Note: the PDK is modified. The flow below ran on IHP SG13G2 with a modified .lib file, in which the cells' delays, pin capacitances and power were randomly rescaled. The results are therefore not those of the original IHP SG13G2. The other PDK files (.lef, .gds, wire RC) are unchanged.

===== src/rtl/bfp_normalizer_pkg.sv =====
// Shared types and helpers for the block-floating-point normalizer.
package bfp_normalizer_pkg;

    // Two-phase frame FSM: collect a frame, then stream it out.
    typedef enum logic [0:0] {
        FILL  = 1'b0,
        DRAIN = 1'b1
    } state_t;

    // Redundant sign bits of the low w bits of v: the number of bits
    // directly below the sign bit that still equal the sign bit.
    // Range 0..w-1. A run flag is used instead of an early exit so the
    // loop unrolls into a plain priority chain.
    function automatic int rsb_calc(input logic [63:0] v, input int w);
        int   n;
        logic run;
        n   = 0;
        run = 1'b1;
        for (int i = 62; i >= 0; i--) begin
            if (i <= w - 2 && run) begin
                if (v[i] == v[w-1]) n = n + 1;
                else                run = 1'b0;
            end
        end
        return n;
    endfunction

endpackage


===== src/rtl/bfp_normalizer_rsb_count.sv =====
// Combinational leading-sign counter for one WIDTH-bit signed sample.
module rsb_count
    import bfp_normalizer_pkg::*;
#(
    parameter int WIDTH = 8,
    parameter int RSB_W = (WIDTH > 1) ? $clog2(WIDTH) : 1
) (
    input  logic [WIDTH-1:0] data,
    output logic [RSB_W-1:0] rsb
);

    // Count sign-bit repeats below the MSB.
    always_comb begin
        rsb = RSB_W'(rsb_calc(64'(data), WIDTH));
    end

endmodule


===== src/rtl/bfp_normalizer.sv =====
// Block-floating-point normalizer: buffers FRAME_LEN samples, finds the
// smallest redundant-sign-bit count across the frame, then replays the
// samples unmodified alongside that common left-shift amount.
module bfp_normalizer
    import bfp_normalizer_pkg::*;
#(
    parameter int WIDTH      = 8,
    parameter int SHIFT_BITS = 3,
    parameter int FRAME_LEN  = 8
) (
    input  logic                  clk,
    input  logic                  rst_n,
    input  logic                  clear,
    input  logic [WIDTH-1:0]      in_data,
    input  logic                  in_valid,
    output logic                  in_ready,
    output logic [WIDTH-1:0]      out_data,
    output logic [SHIFT_BITS-1:0] out_shift,
    output logic                  out_dir,
    output logic                  out_valid,
    input  logic                  out_ready,
    output logic                  out_last
);

    localparam int PTR_W     = $clog2(FRAME_LEN);
    localparam int RSB_W     = (WIDTH > 1) ? $clog2(WIDTH) : 1;
    localparam int SHIFT_MAX = (1 << SHIFT_BITS) - 1;
    localparam logic [PTR_W-1:0] LAST_IDX = PTR_W'(FRAME_LEN - 1);

    state_t                   state;
    logic [PTR_W-1:0]         wr_ptr;
    logic [PTR_W-1:0]         rd_ptr;
    logic [RSB_W-1:0]         run_min;
    logic [RSB_W-1:0]         cur_rsb;
    logic [RSB_W-1:0]         frame_min;
    logic [SHIFT_BITS-1:0]    shift_clamped;
    logic [WIDTH-1:0]         buffer [FRAME_LEN];
    logic                     in_acc;
    logic                     out_acc;

    rsb_count #(.WIDTH(WIDTH), .RSB_W(RSB_W)) u_rsb (
        .data (in_data),
        .rsb  (cur_rsb)
    );

    // Handshake-facing outputs are pure decodes of state so that an
    // asynchronous reset drops out_valid immediately.
    always_comb begin
        in_ready  = (state == FILL);
        out_valid = (state == DRAIN);
        out_last  = (state == DRAIN) && (rd_ptr == LAST_IDX);
        out_data  = buffer[rd_ptr];
        out_dir   = 1'b0;
        in_acc    = in_valid && in_ready;
        out_acc   = out_valid && out_ready;
    end

    // Minimum including the current sample; the first sample of a frame
    // seeds the minimum so stale state never leaks across frames.
    always_comb begin
        if (wr_ptr == '0)            frame_min = cur_rsb;
        else if (cur_rsb < run_min)  frame_min = cur_rsb;
        else                         frame_min = run_min;
        if (32'(frame_min) > SHIFT_MAX) shift_clamped = SHIFT_BITS'(SHIFT_MAX);
        else                            shift_clamped = SHIFT_BITS'(frame_min);
    end

    // Frame FSM, pointers, running minimum and latched shift.
    always_ff @(posedge clk or negedge rst_n) begin
        if (!rst_n) begin
            state     <= FILL;
            wr_ptr    <= '0;
            rd_ptr    <= '0;
            run_min   <= '1;
            out_shift <= '0;
        end else if (clear) begin
            state   <= FILL;
            wr_ptr  <= '0;
            rd_ptr  <= '0;
            run_min <= '1;
        end else begin
            case (state)
                FILL: begin
                    if (in_acc) begin
                        run_min <= frame_min;
                        if (wr_ptr == LAST_IDX) begin
                            wr_ptr    <= '0;
                            state     <= DRAIN;
                            out_shift <= shift_clamped;
                        end else begin
                            wr_ptr <= wr_ptr + PTR_W'(1);
                        end
                    end
                end
                DRAIN: begin
                    if (out_acc) begin
                        if (rd_ptr == LAST_IDX) begin
                            rd_ptr <= '0;
                            state  <= FILL;
                        end else begin
                            rd_ptr <= rd_ptr + PTR_W'(1);
                        end
                    end
                end
                default: state <= FILL;
            endcase
        end
    end

    // Sample storage; contents are don't-care until rewritten, so no reset.
    always_ff @(posedge clk) begin
        if (in_acc && !clear) buffer[wr_ptr] <= in_data;
    end

endmodule

===== config.mk =====
export PLATFORM = ihp-sg13g2
export DESIGN_NAME = bfp_normalizer
export DESIGN_NICKNAME = d
export VERILOG_FILES = /design/src/rtl/bfp_normalizer_pkg.sv /design/src/rtl/bfp_normalizer_rsb_count.sv /design/src/rtl/bfp_normalizer.sv
export SDC_FILE = /design/constraint.sdc
export NUM_CORES = 1
export LEC_CHECK = 0
export BUFFER_PORTS_ARGS = -buffer_cell sg13g2_buf_4
export CORE_AREA = 20 20 146 149
export DETAILED_ROUTE_END_ITERATION = 10
export DIE_AREA = 0 0 166 169
export LIB_FILES = /design/modified/sg13g2_stdcell_typ_1p20V_25C.lib
export PLACE_DENSITY_LB_ADDON = 0.25
export SYNTH_ARGS = -nofsm -noshare
export SYNTH_HDL_FRONTEND = slang
export SYNTH_SLANG_ARGS = --single-unit

===== constraint.sdc =====
create_clock -name clk -period 2.1 [get_ports clk]
set_input_delay 0.105 -clock clk [delete_from_list [all_inputs] [get_ports clk]]
set_output_delay 0.105 -clock clk [all_outputs]
set_load 0.05 [all_outputs]

===== ihp-sg13g2_excerpts/config.mk =====
# Excerpt of ihp-sg13g2/config.mk
# A value set with ?= is a default, which the design's own settings replace.
export DONT_USE_CELLS += \
sg13g2_lgcp_1 \
sg13g2_sighold \
sg13g2_slgcp_1 \
sg13g2_dfrbp_2
export MIN_ROUTING_LAYER    ?= Metal2
export MAX_ROUTING_LAYER    ?= Metal5

===== ihp-sg13g2_excerpts/tech.lef =====
# Excerpt of ihp-sg13g2/lef/sg13g2_tech.lef
LAYER Metal1
  TYPE ROUTING ;
  DIRECTION HORIZONTAL ;
  PITCH 0.42 ;
  WIDTH 0.16 ;
END Metal1
LAYER Metal2
  TYPE ROUTING ;
  DIRECTION VERTICAL ;
  PITCH 0.48 ;
  WIDTH 0.20 ;
END Metal2
LAYER Metal3
  TYPE ROUTING ;
  DIRECTION HORIZONTAL ;
  PITCH 0.42 ;
  WIDTH 0.20 ;
END Metal3
LAYER Metal4
  TYPE ROUTING ;
  DIRECTION VERTICAL ;
  PITCH 0.48 ;
  WIDTH 0.20 ;
END Metal4
LAYER Metal5
  TYPE ROUTING ;
  DIRECTION HORIZONTAL ;
  PITCH 0.42 ;
  WIDTH 0.20 ;
END Metal5
# Excerpt of ihp-sg13g2/lef/sg13g2_stdcell.lef
SITE CoreSite
  CLASS CORE ;
  SIZE 0.48 BY 3.78 ;
END CoreSite

===== ihp-sg13g2_excerpts/setRC.tcl =====
# Excerpt of ihp-sg13g2/setRC.tcl
# Resistance in kohm and capacitance in pF, per um of wire. Final timing uses extracted values instead.
set_layer_rc -layer Metal2 -resistance 2.53519E-03 -capacitance 1.69121E-04
set_layer_rc -layer Metal3 -resistance 1.54329E-03 -capacitance 1.82832E-04
set_layer_rc -layer Metal4 -resistance 6.31424E-04 -capacitance 1.66454E-04
set_layer_rc -layer Metal5 -resistance 6.84051E-04 -capacitance 8.57431E-05
set_wire_rc -signal -resistance 2.07259E-03 -capacitance 1.73072E-04
set_wire_rc -clock -resistance 2.48603E-03 -capacitance 1.44812E-04

===== ihp-sg13g2_excerpts/modified/cells.lib =====
/* modified .lib (not the original values) */
/* Excerpt of the modified library that the flow read. Cells: for some kinds of gate, the type with
   the most instances after synthesis. It also covers part of the worst setup path after layout.
   Some of that path's arcs have their delay table, with only the index points near the path's slews
   and loads. Where several tables fit an arc's edges, the slowest sets its delay; tables that set
   no delay on this path are left out. Further tables are examples, with their first few index
   points only. Everything else is left out. */
/* /design/modified/sg13g2_stdcell_typ_1p20V_25C.lib (modified) */
library (sg13g2_stdcell_typ_1p20V_25C) {
  delay_model : table_lookup;
  capacitive_load_unit (1,pf);
  leakage_power_unit : "1pW";
  time_unit : "1ns";
  voltage_unit : "1V";
  input_threshold_pct_fall : 50;
  input_threshold_pct_rise : 50;
  nom_voltage : 1.2;
  output_threshold_pct_fall : 50;
  output_threshold_pct_rise : 50;
  slew_lower_threshold_pct_fall : 20;
  slew_lower_threshold_pct_rise : 20;
  slew_upper_threshold_pct_fall : 80;
  slew_upper_threshold_pct_rise : 80;
  power_lut_template (POWER_7x7ds1) {
    variable_1 : input_transition_time;
    variable_2 : total_output_net_capacitance;
  }
  lu_table_template (TIMING_DELAY_7x7ds1) {
    variable_1 : input_net_transition;
    variable_2 : total_output_net_capacitance;
  }
  power_lut_template (passive_POWER_7x1ds1) {
    variable_1 : input_transition_time;
  }
  cell (sg13g2_a21o_1) {
    area : 12.7008;
    pin (X) {
      direction : "output";
      function : "((A1*A2)+B1)";
      timing () {
        related_pin : "B1";
        timing_sense : positive_unate;
        timing_type : combinational;
        when : "(A1 * !A2)";
        cell_fall (TIMING_DELAY_7x7ds1) {
          index_1 ("0.0186, 0.0966, 0.174");
          index_2 ("0.001, 0.0234");
          values ( \
            "0.161351, 0.277008", \
            "0.219365, 0.335688", \
            "0.261623, 0.380665" \
          );
        }
      }
    }
    pin (A1) {
      direction : "input";
      capacitance : 0.00296216;
    }
    pin (A2) {
      direction : "input";
      capacitance : 0.00306;
    }
    pin (B1) {
      direction : "input";
      capacitance : 0.00286848;
    }
  }
  cell (sg13g2_a22oi_1) {
    area : 10.8486;
    cell_leakage_power : 295.782;
    pin (Y) {
      direction : "output";
      function : "!((A1*A2)+(B1*B2))";
    }
    pin (A1) {
      direction : "input";
      capacitance : 0.00338293;
    }
    pin (A2) {
      direction : "input";
      capacitance : 0.0033743;
    }
    pin (B1) {
      direction : "input";
      capacitance : 0.00331128;
    }
    pin (B2) {
      direction : "input";
      capacitance : 0.00328678;
    }
  }
  cell (sg13g2_and2_1) {
    area : 9.072;
    cell_leakage_power : 269.716;
    pin (X) {
      direction : "output";
      function : "(A*B)";
      timing () {
        related_pin : "A";
        timing_sense : positive_unate;
        timing_type : combinational;
        cell_rise (TIMING_DELAY_7x7ds1) {
          index_1 ("0.0186, 0.0966");
          index_2 ("0.001, 0.0234, 0.039");
          values ( \
            "0.0914905, 0.186413, 0.246723", \
            "0.135912, 0.232178, 0.292383" \
          );
        }
      }
    }
    pin (A) {
      direction : "input";
      capacitance : 0.00213575;
    }
    pin (B) {
      direction : "input";
      capacitance : 0.00213034;
    }
  }
  cell (sg13g2_buf_1) {
    area : 7.2576;
    cell_leakage_power : 188.642;
    pin (X) {
      direction : "output";
      function : "A";
      timing () {
        related_pin : "A";
        timing_sense : positive_unate;
        timing_type : combinational;
        cell_rise (TIMING_DELAY_7x7ds1) {
          index_1 ("0.0966, 0.174, 0.3294");
          index_2 ("0.001, 0.0234");
          values ( \
            "0.155992, 0.280549", \
            "0.195121, 0.321065", \
            "0.249867, 0.381084" \
          );
        }
      }
    }
    pin (A) {
      direction : "input";
      capacitance : 0.00178808;
    }
  }
  cell (sg13g2_dfrbpq_1) {
    area : 48.9888;
    cell_leakage_power : 918.929;
    pin (Q) {
      direction : "output";
      function : "IQ";
      timing () {
        related_pin : "CLK";
        timing_sense : non_unate;
        timing_type : rising_edge;
        cell_rise (TIMING_DELAY_7x7ds1) {
          index_1 ("0.0186, 0.0966");
          index_2 ("0.001, 0.0234, 0.039");
          values ( \
            "0.164128, 0.232634, 0.278116", \
            "0.203577, 0.272687, 0.318291" \
          );
        }
      }
    }
    pin (CLK) {
      direction : "input";
      capacitance : 0.00254811;
      internal_power () {
        rise_power (passive_POWER_7x1ds1) {
          index_1 ("0.0186, 0.0966");
          values ( \
            "0.00740136, 0.00714254" \
          );
        }
      }
    }
    pin (D) {
      direction : "input";
      capacitance : 0.00130605;
    }
    pin (RESET_B) {
      direction : "input";
      capacitance : 0.00467973;
    }
    ff (IQ,IQN) {
      clear : "RESET_B'";
      clocked_on : "CLK";
      next_state : "D";
    }
  }
  cell (sg13g2_inv_1) {
    area : 5.4432;
    cell_leakage_power : 166.958;
    pin (Y) {
      direction : "output";
      function : "!(A)";
      timing () {
        related_pin : "A";
        timing_sense : negative_unate;
        timing_type : combinational;
        cell_rise (TIMING_DELAY_7x7ds1) {
          index_1 ("0.0186, 0.0966, 0.174");
          index_2 ("0.001, 0.0234");
          values ( \
            "0.0211816, 0.0874438", \
            "0.0410284, 0.1312", \
            "0.0509431, 0.165861" \
          );
        }
      }
    }
    pin (A) {
      direction : "input";
      capacitance : 0.00217926;
    }
  }
  cell (sg13g2_mux2_1) {
    area : 18.144;
    cell_leakage_power : 551.799;
    pin (X) {
      direction : "output";
      function : "(!S*A0)+(S*A1)";
      timing () {
        related_pin : "A0";
        timing_sense : positive_unate;
        timing_type : combinational;
        cell_rise (TIMING_DELAY_7x7ds1) {
          index_1 ("0.0186, 0.0966");
          index_2 ("0.001, 0.0234");
          values ( \
            "0.0816506, 0.154637", \
            "0.118354, 0.191684" \
          );
        }
      }
      internal_power () {
        related_pin : "S";
        rise_power (POWER_7x7ds1) {
          index_1 ("0.0186, 0.0966, 0.174");
          index_2 ("0.001, 0.0234, 0.039");
          values ( \
            "0.0058999, 0.00614729, 0.00616517", \
            "0.00584053, 0.00607537, 0.00611333", \
            "0.00582025, 0.00600907, 0.00604911" \
          );
        }
      }
    }
    pin (A0) {
      direction : "input";
      capacitance : 0.00264152;
    }
    pin (A1) {
      direction : "input";
      capacitance : 0.00274038;
    }
    pin (S) {
      direction : "input";
      capacitance : 0.00479779;
    }
  }
  cell (sg13g2_nand2_1) {
    area : 7.2576;
    cell_leakage_power : 116.181;
    pin (Y) {
      direction : "output";
      function : "!(A*B)";
      timing () {
        related_pin : "A";
        timing_sense : negative_unate;
        timing_type : combinational;
        cell_fall (TIMING_DELAY_7x7ds1) {
          index_1 ("0.0186, 0.0966");
          index_2 ("0.001, 0.0234");
          values ( \
            "0.0385911, 0.158902", \
            "0.0677519, 0.211967" \
          );
        }
      }
    }
    pin (A) {
      direction : "input";
      capacitance : 0.00225103;
    }
    pin (B) {
      direction : "input";
      capacitance : 0.00232293;
    }
  }
  cell (sg13g2_nor2_1) {
    area : 7.2576;
    cell_leakage_power : 129.361;
    pin (Y) {
      direction : "output";
      function : "!(A+B)";
      timing () {
        related_pin : "A";
        timing_sense : negative_unate;
        timing_type : combinational;
        cell_rise (TIMING_DELAY_7x7ds1) {
          index_1 ("0.0186, 0.0966, 0.174");
          index_2 ("0.001, 0.0234, 0.039");
          values ( \
            "0.0578881, 0.238625, 0.36252", \
            "0.0905426, 0.281575, 0.405887", \
            "0.108286, 0.31905, 0.444948" \
          );
        }
      }
    }
    pin (A) {
      direction : "input";
      capacitance : 0.00231092;
    }
    pin (B) {
      direction : "input";
      capacitance : 0.00221849;
    }
  }
  cell (sg13g2_o21ai_1) {
    area : 9.072;
    cell_leakage_power : 173.497;
    pin (Y) {
      direction : "output";
      function : "!((A1+A2)*B1)";
      timing () {
        related_pin : "A1";
        timing_sense : negative_unate;
        timing_type : combinational;
        cell_rise (TIMING_DELAY_7x7ds1) {
          index_1 ("0.174, 0.3294, 0.6408");
          index_2 ("0.001, 0.0234");
          values ( \
            "0.209547, 0.522128", \
            "0.257931, 0.615519", \
            "0.325794, 0.771021" \
          );
        }
      }
      internal_power () {
        related_pin : "B1";
        rise_power (POWER_7x7ds1) {
          index_1 ("0.0186, 0.0966");
          index_2 ("0.001, 0.0234");
          values ( \
            "0.00158805, 0.00206962", \
            "0.00144423, 0.0018483" \
          );
        }
      }
    }
    pin (A1) {
      direction : "input";
      capacitance : 0.00387728;
    }
    pin (A2) {
      direction : "input";
      capacitance : 0.00384169;
    }
    pin (B1) {
      direction : "input";
      capacitance : 0.00369107;
    }
  }
  cell (sg13g2_or2_1) {
    area : 9.072;
    cell_leakage_power : 142.47;
    pin (X) {
      direction : "output";
      function : "(A+B)";
      timing () {
        related_pin : "A";
        timing_sense : positive_unate;
        timing_type : combinational;
        cell_rise (TIMING_DELAY_7x7ds1) {
          index_1 ("0.0186, 0.0966, 0.174");
          index_2 ("0.001, 0.0234, 0.039");
          values ( \
            "0.0732767, 0.159043, 0.215506", \
            "0.12159, 0.208036, 0.264568", \
            "0.152746, 0.240323, 0.296802" \
          );
        }
      }
    }
    pin (A) {
      direction : "input";
      capacitance : 0.00271563;
    }
    pin (B) {
      direction : "input";
      capacitance : 0.00252683;
    }
  }
  cell (sg13g2_tiehi) {
    area : 7.2576;
    cell_leakage_power : 79.5506;
    pin (L_HI) {
      direction : "output";
      function : "1";
    }
  }
  cell (sg13g2_xor2_1) {
    area : 14.5152;
    cell_leakage_power : 286.466;
    pin (X) {
      direction : "output";
      function : "(A^B)";
      timing () {
        related_pin : "A";
        timing_sense : non_unate;
        timing_type : combinational;
        cell_rise (TIMING_DELAY_7x7ds1) {
          index_1 ("0.0186, 0.0966, 0.174");
          index_2 ("0.001, 0.0234");
          values ( \
            "0.0722332, 0.23452", \
            "0.107428, 0.275233", \
            "0.128965, 0.309505" \
          );
        }
      }
    }
    pin (A) {
      direction : "input";
      capacitance : 0.00551546;
    }
    pin (B) {
      direction : "input";
      capacitance : 0.00493019;
    }
  }
}

The following results are with the modified .lib, not the original.
======== Cells and area after synthesis, for the excerpt's cell types ========
cells by type
  cell type         number  total area (µm²)
  dfrbpq_1          77      3772.1
  mux2_1            53      961.6
  nand2_1           31      225.0
  o21ai_1           25      226.8
  buf_1             19      137.9
  nor2_1            14      101.6
  inv_1             9       49.0
  a22oi_1           6       65.1
  xor2_1            5       72.6
  a21o_1            5       63.5
  and2_1            5       45.4
  or2_1             1       9.1
  tiehi             1       7.3
  other types (21)  68      1222.9
  total             319     6959.8

======== Slew, load and delay along the final worst setup path ========
Loads are pin plus wire capacitance. Wire resistance can move a delay away from a plain table lookup.
start of the path
  path kind ............................... input to register
  arrival at the input port ............... 0.1050 ns
arcs
  cell type      arc      transitions   input wire delay (ns)  slew at the input (ns)  fanout  load capacitance (pF)  arc delay (ns)  arrival at the output (ns)
  dlygate4sd3_1  A to X   fall to fall  0.0000                 0.0001                  1       0.0078                 0.6998          0.8048
  buf_8          A to X   fall to fall  0.0001                 0.0943                  7       0.0400                 0.2122          1.0171
  a221oi_1       C1 to Y  fall to rise  0.0016                 0.0597                  1       0.0047                 0.1862          1.2049
  a22oi_1        A2 to Y  rise to fall  0.0000                 0.2320                  2       0.0079                 0.2650          1.4700
  o21ai_1        A1 to Y  fall to rise  0.0001                 0.1927                  3       0.0110                 0.3576          1.8277
  buf_1          A to X   rise to rise  0.0001                 0.3171                  1       0.0033                 0.2592          2.0869
  nand2_1        A to Y   rise to fall  0.0000                 0.0663                  1       0.0037                 0.0728          2.1597
  a21o_1         A1 to X  fall to fall  0.0000                 0.0527                  1       0.0034                 0.2002          2.3599
  a21o_1         B1 to X  fall to fall  0.0000                 0.0517                  1       0.0021                 0.1917          2.5516
at the end point
  data arrival time ....................... 2.5516 ns
  data required time ...................... 2.6102 ns
  slack ................................... 0.0585 ns

The following results are with the modified .lib, not the original.
==> reports/results.tsv <==
metric	value	unit
post-synthesis instance total	319	
tap cells	0	
Area Overhead vs Synth	20.9	%
Ys Warns	1	
crit-path cells	dlygate4sd3_1, buf_8, a221oi_1, a22oi_1, o21ai_1, buf_1, nand2_1, a21o_1, a21o_1	
Fmax	490	MHz
Sw Ratio	21.6	%
routed len/inst	26.2	um
CTS tree	built	
number of global-route vias before repair	2725	
Synth Flop Type	dfrbpq_1	
synth cell count leaders	77 x dfrbpq_1, 53 x mux2_1, 31 x nand2_1	
multiplexer share of the synthesized area	22.6	%
final hold violation count	0	
max-slew violations	0	
final std cells w/o fill	448	
largest family of logic cells by synthesized area	multiplexers	
first-pass GRT wire length	18.4	mm
DR vias	2610	
Worst slew margin	81.5	%
worst skew pair latency	620	ps
status	complete, but fails checks	
nets	460	
Synth area leader	dfrbpq_1	
#FFs+latches synth	77	
full die area	0.0281	mm2
setup TNS	0	ps
RSZ-0062 raised after global routing	yes	
Syn Area/Cell	21.8	um2
Die Width	166	um
initial DRC count	84	
GRT Overall Usage	5.89	%
Starting Density	44.4	%
final wirelength	11.7	mm
# clock sinks	77	
Synth area leaders	dfrbpq_1 54%, mux2_1 14%, mux4_1 8.8%, o21ai_1 3.3%, nand2_1 3.2%	
IO Pins	28	
simple-gate share of the synthesized area	10.6	%
share of layout cells above drive strength 1	13.6	%
hold_ws	52.9	ps
Placed Area	0.00779	mm2
aggregate global routing overflow	0	
Data arrival, critical path	2550	ps
Crit Path Class	in2reg	
largest net degree at the start of global routing	17	
Clk pwr share	31.1	%
post-synthesis compound-gate area fraction	6.12	%
area share of the largest cell type after synthesis	54.2	%
final worst path period share	97.2	%
Core ar.	0.0157	mm2
skew final	4.63	ps
post-DP HPWL	8.78	mm
Worst EP required	2610	ps
Int Pwr	2.21	mW
dpl cells	418	
critical path startpoint category	primary input	
fin area	0.00842	mm2
Pwr Density	334	mW/mm2
vias per inst	5.83	
Final Total Pwr	2.81	mW
initial antenna violation count	0	
Port Buffer Count	26	
post-synthesis xor/xnor area fraction	1.25	%
total CTS buffers	17	
P_sw	0.606	mW
Seq/Total Area, Yosys	54.2	%
pre-CTS setup slack	-76.9	ps
slowest CP cell	dlygate4sd3_1	
maximum clock insertion buffer count	2	
combinational share of power	13.5	%
hold crit path type	in2reg	
count leader, synth	dfrbpq_1	
CP endpoint kind	register	
Slew @ Worst Pin	465	ps
gpl congestion	0.485	
Final setup viols	0	
Max rail drop VDD	4.94	mV
Max FO, Critical Path	7	
P_leak	739	nW
total of max-cap violations	0	
most used cell, CP	a21o_1	
Reg power frac	55.4	%
H-tree depth	4	
Antenna Violating Nets Remaining	0	
DIE HEIGHT	169	um
CTS clk-pin slew, worst paths	70	ps
post-synth cell types	34	
Row Count	33	
CTS Root Cell	buf_4	
synthesized area	0.00696	mm2
worst setup margin	58.5	ps
# DRC	0	
failing checks	max-fanout violations	
Final Util	53.7	%
CP max stage delay	700	ps
max-fanout violation count	1	
Initial DRT Pass Iterations	4	
Tmin final	2040	ps
number of fill cells	850	
antenna cells	0	
## state kept, by name (all words and copies together), names as in the netlist
register and flops:
buffer 64, out_shift 3, out_valid 1, rd_ptr 3, run_min 3, wr_ptr 3
## cell usage in the layout, fill, tap and decap left out, drive strengths merged
master and instances:
mux4 16, tielo 1, nor2 15, nand2 31, mux2 53, dlygate4sd3 7, nor2b 7, nand2b 1
o21ai 25, and3 1, nor4 3, nand3 6, a21o 5, a21oi 3, inv 10, nand4 2
xnor2 1, nor3 6, or2 1, xor2 5, a22oi 6, and2 5, dfrbpq 77, buf 87
and4 2, a221oi 3, tiehi 64, nand3b 5
## final cells by class
cell class	instances	area, um2	area share, %
clock buffers	20	435	5.17
inverters	10	56.2	0.668
multi-input cells	202	2820	33.5
flip-flops and latches	77	3770	44.8
tie cells	65	472	5.60
repair buffers	74	860	10.2
## path summary, 6_finish.rpt
| check | start | endpoint | slack [ps] | cells past startpoint |
|---|---|---|---|---|
| max | in_data[1] | run_min[0]$_DFFE_PN1P_ | 60 | 9 |
| min | in_data[6] | buffer[3][6]$_DFFE_PP_ | 50 | 3 |
| max reg2reg | wr_ptr[1]$_DFFE_PN0P_ | out_shift[0]$_DFFE_PN0P_ | 250 | 7 |
| min reg2reg | buffer[3][3]$_DFFE_PP_ | buffer[3][3]$_DFFE_PP_ | 340 | 1 |
| max in group asynchronous | rst_n | wr_ptr[2]$_DFFE_PN0P_ | 1110 | 3 |
| min in group asynchronous | rst_n | run_min[1]$_DFFE_PN1P_ | 510 | 2 |
## kinds of logic (layout without fill, tap and decap cells)
| kind of cell | count (synthesis) | in the layout |
|---|---|---|
| buf+inv | 38 | 104 |
| other cells | 2 | 65 |
| xor+xnor | 6 | 6 |
| mux | 69 | 69 |
| flops | 77 | 77 |
| simple gates | 85 | 85 |
| compound gates | 42 | 42 |
## timing repair
item	in CTS	in global routing
pin swaps	0	4
setup buffers	0	3
hold buffers	7	0
endpoints found under the setup margin	7	13
resized for setup	5	4
hold endpoints to repair	21	0
## worst max-delay path, delay by kind of cell
| family | cells | cell delay (ps) |
|---|---|---|
| AOI/OAI and AO/OA | 5 | 1210 |
| buffers and inverters | 3 | 1170 |
| and+or+nand+nor | 1 | 70 |
## power by group through the flow
stage          Clock, mW  Combinational (mW)  Sequential (mW)
2_1_floorplan          0               0.279             1.56
3_3_place_gp           0               0.364             1.59
3_5_place_dp           0               0.372             1.59
4_1_cts            0.898               0.381             1.56
5_1_grt            0.961               0.415             1.57
6_report           0.875               0.379             1.56
## per-layer routing
metal   track usage (%)  up-vias  wire length (um)
Metal4                0        0               163
Metal5                0        -                 0
Metal2             15.0     1167              6380
Metal1                -     1406                 -
Metal3             9.28       37              5200
(Power assumes the default switching activity.)
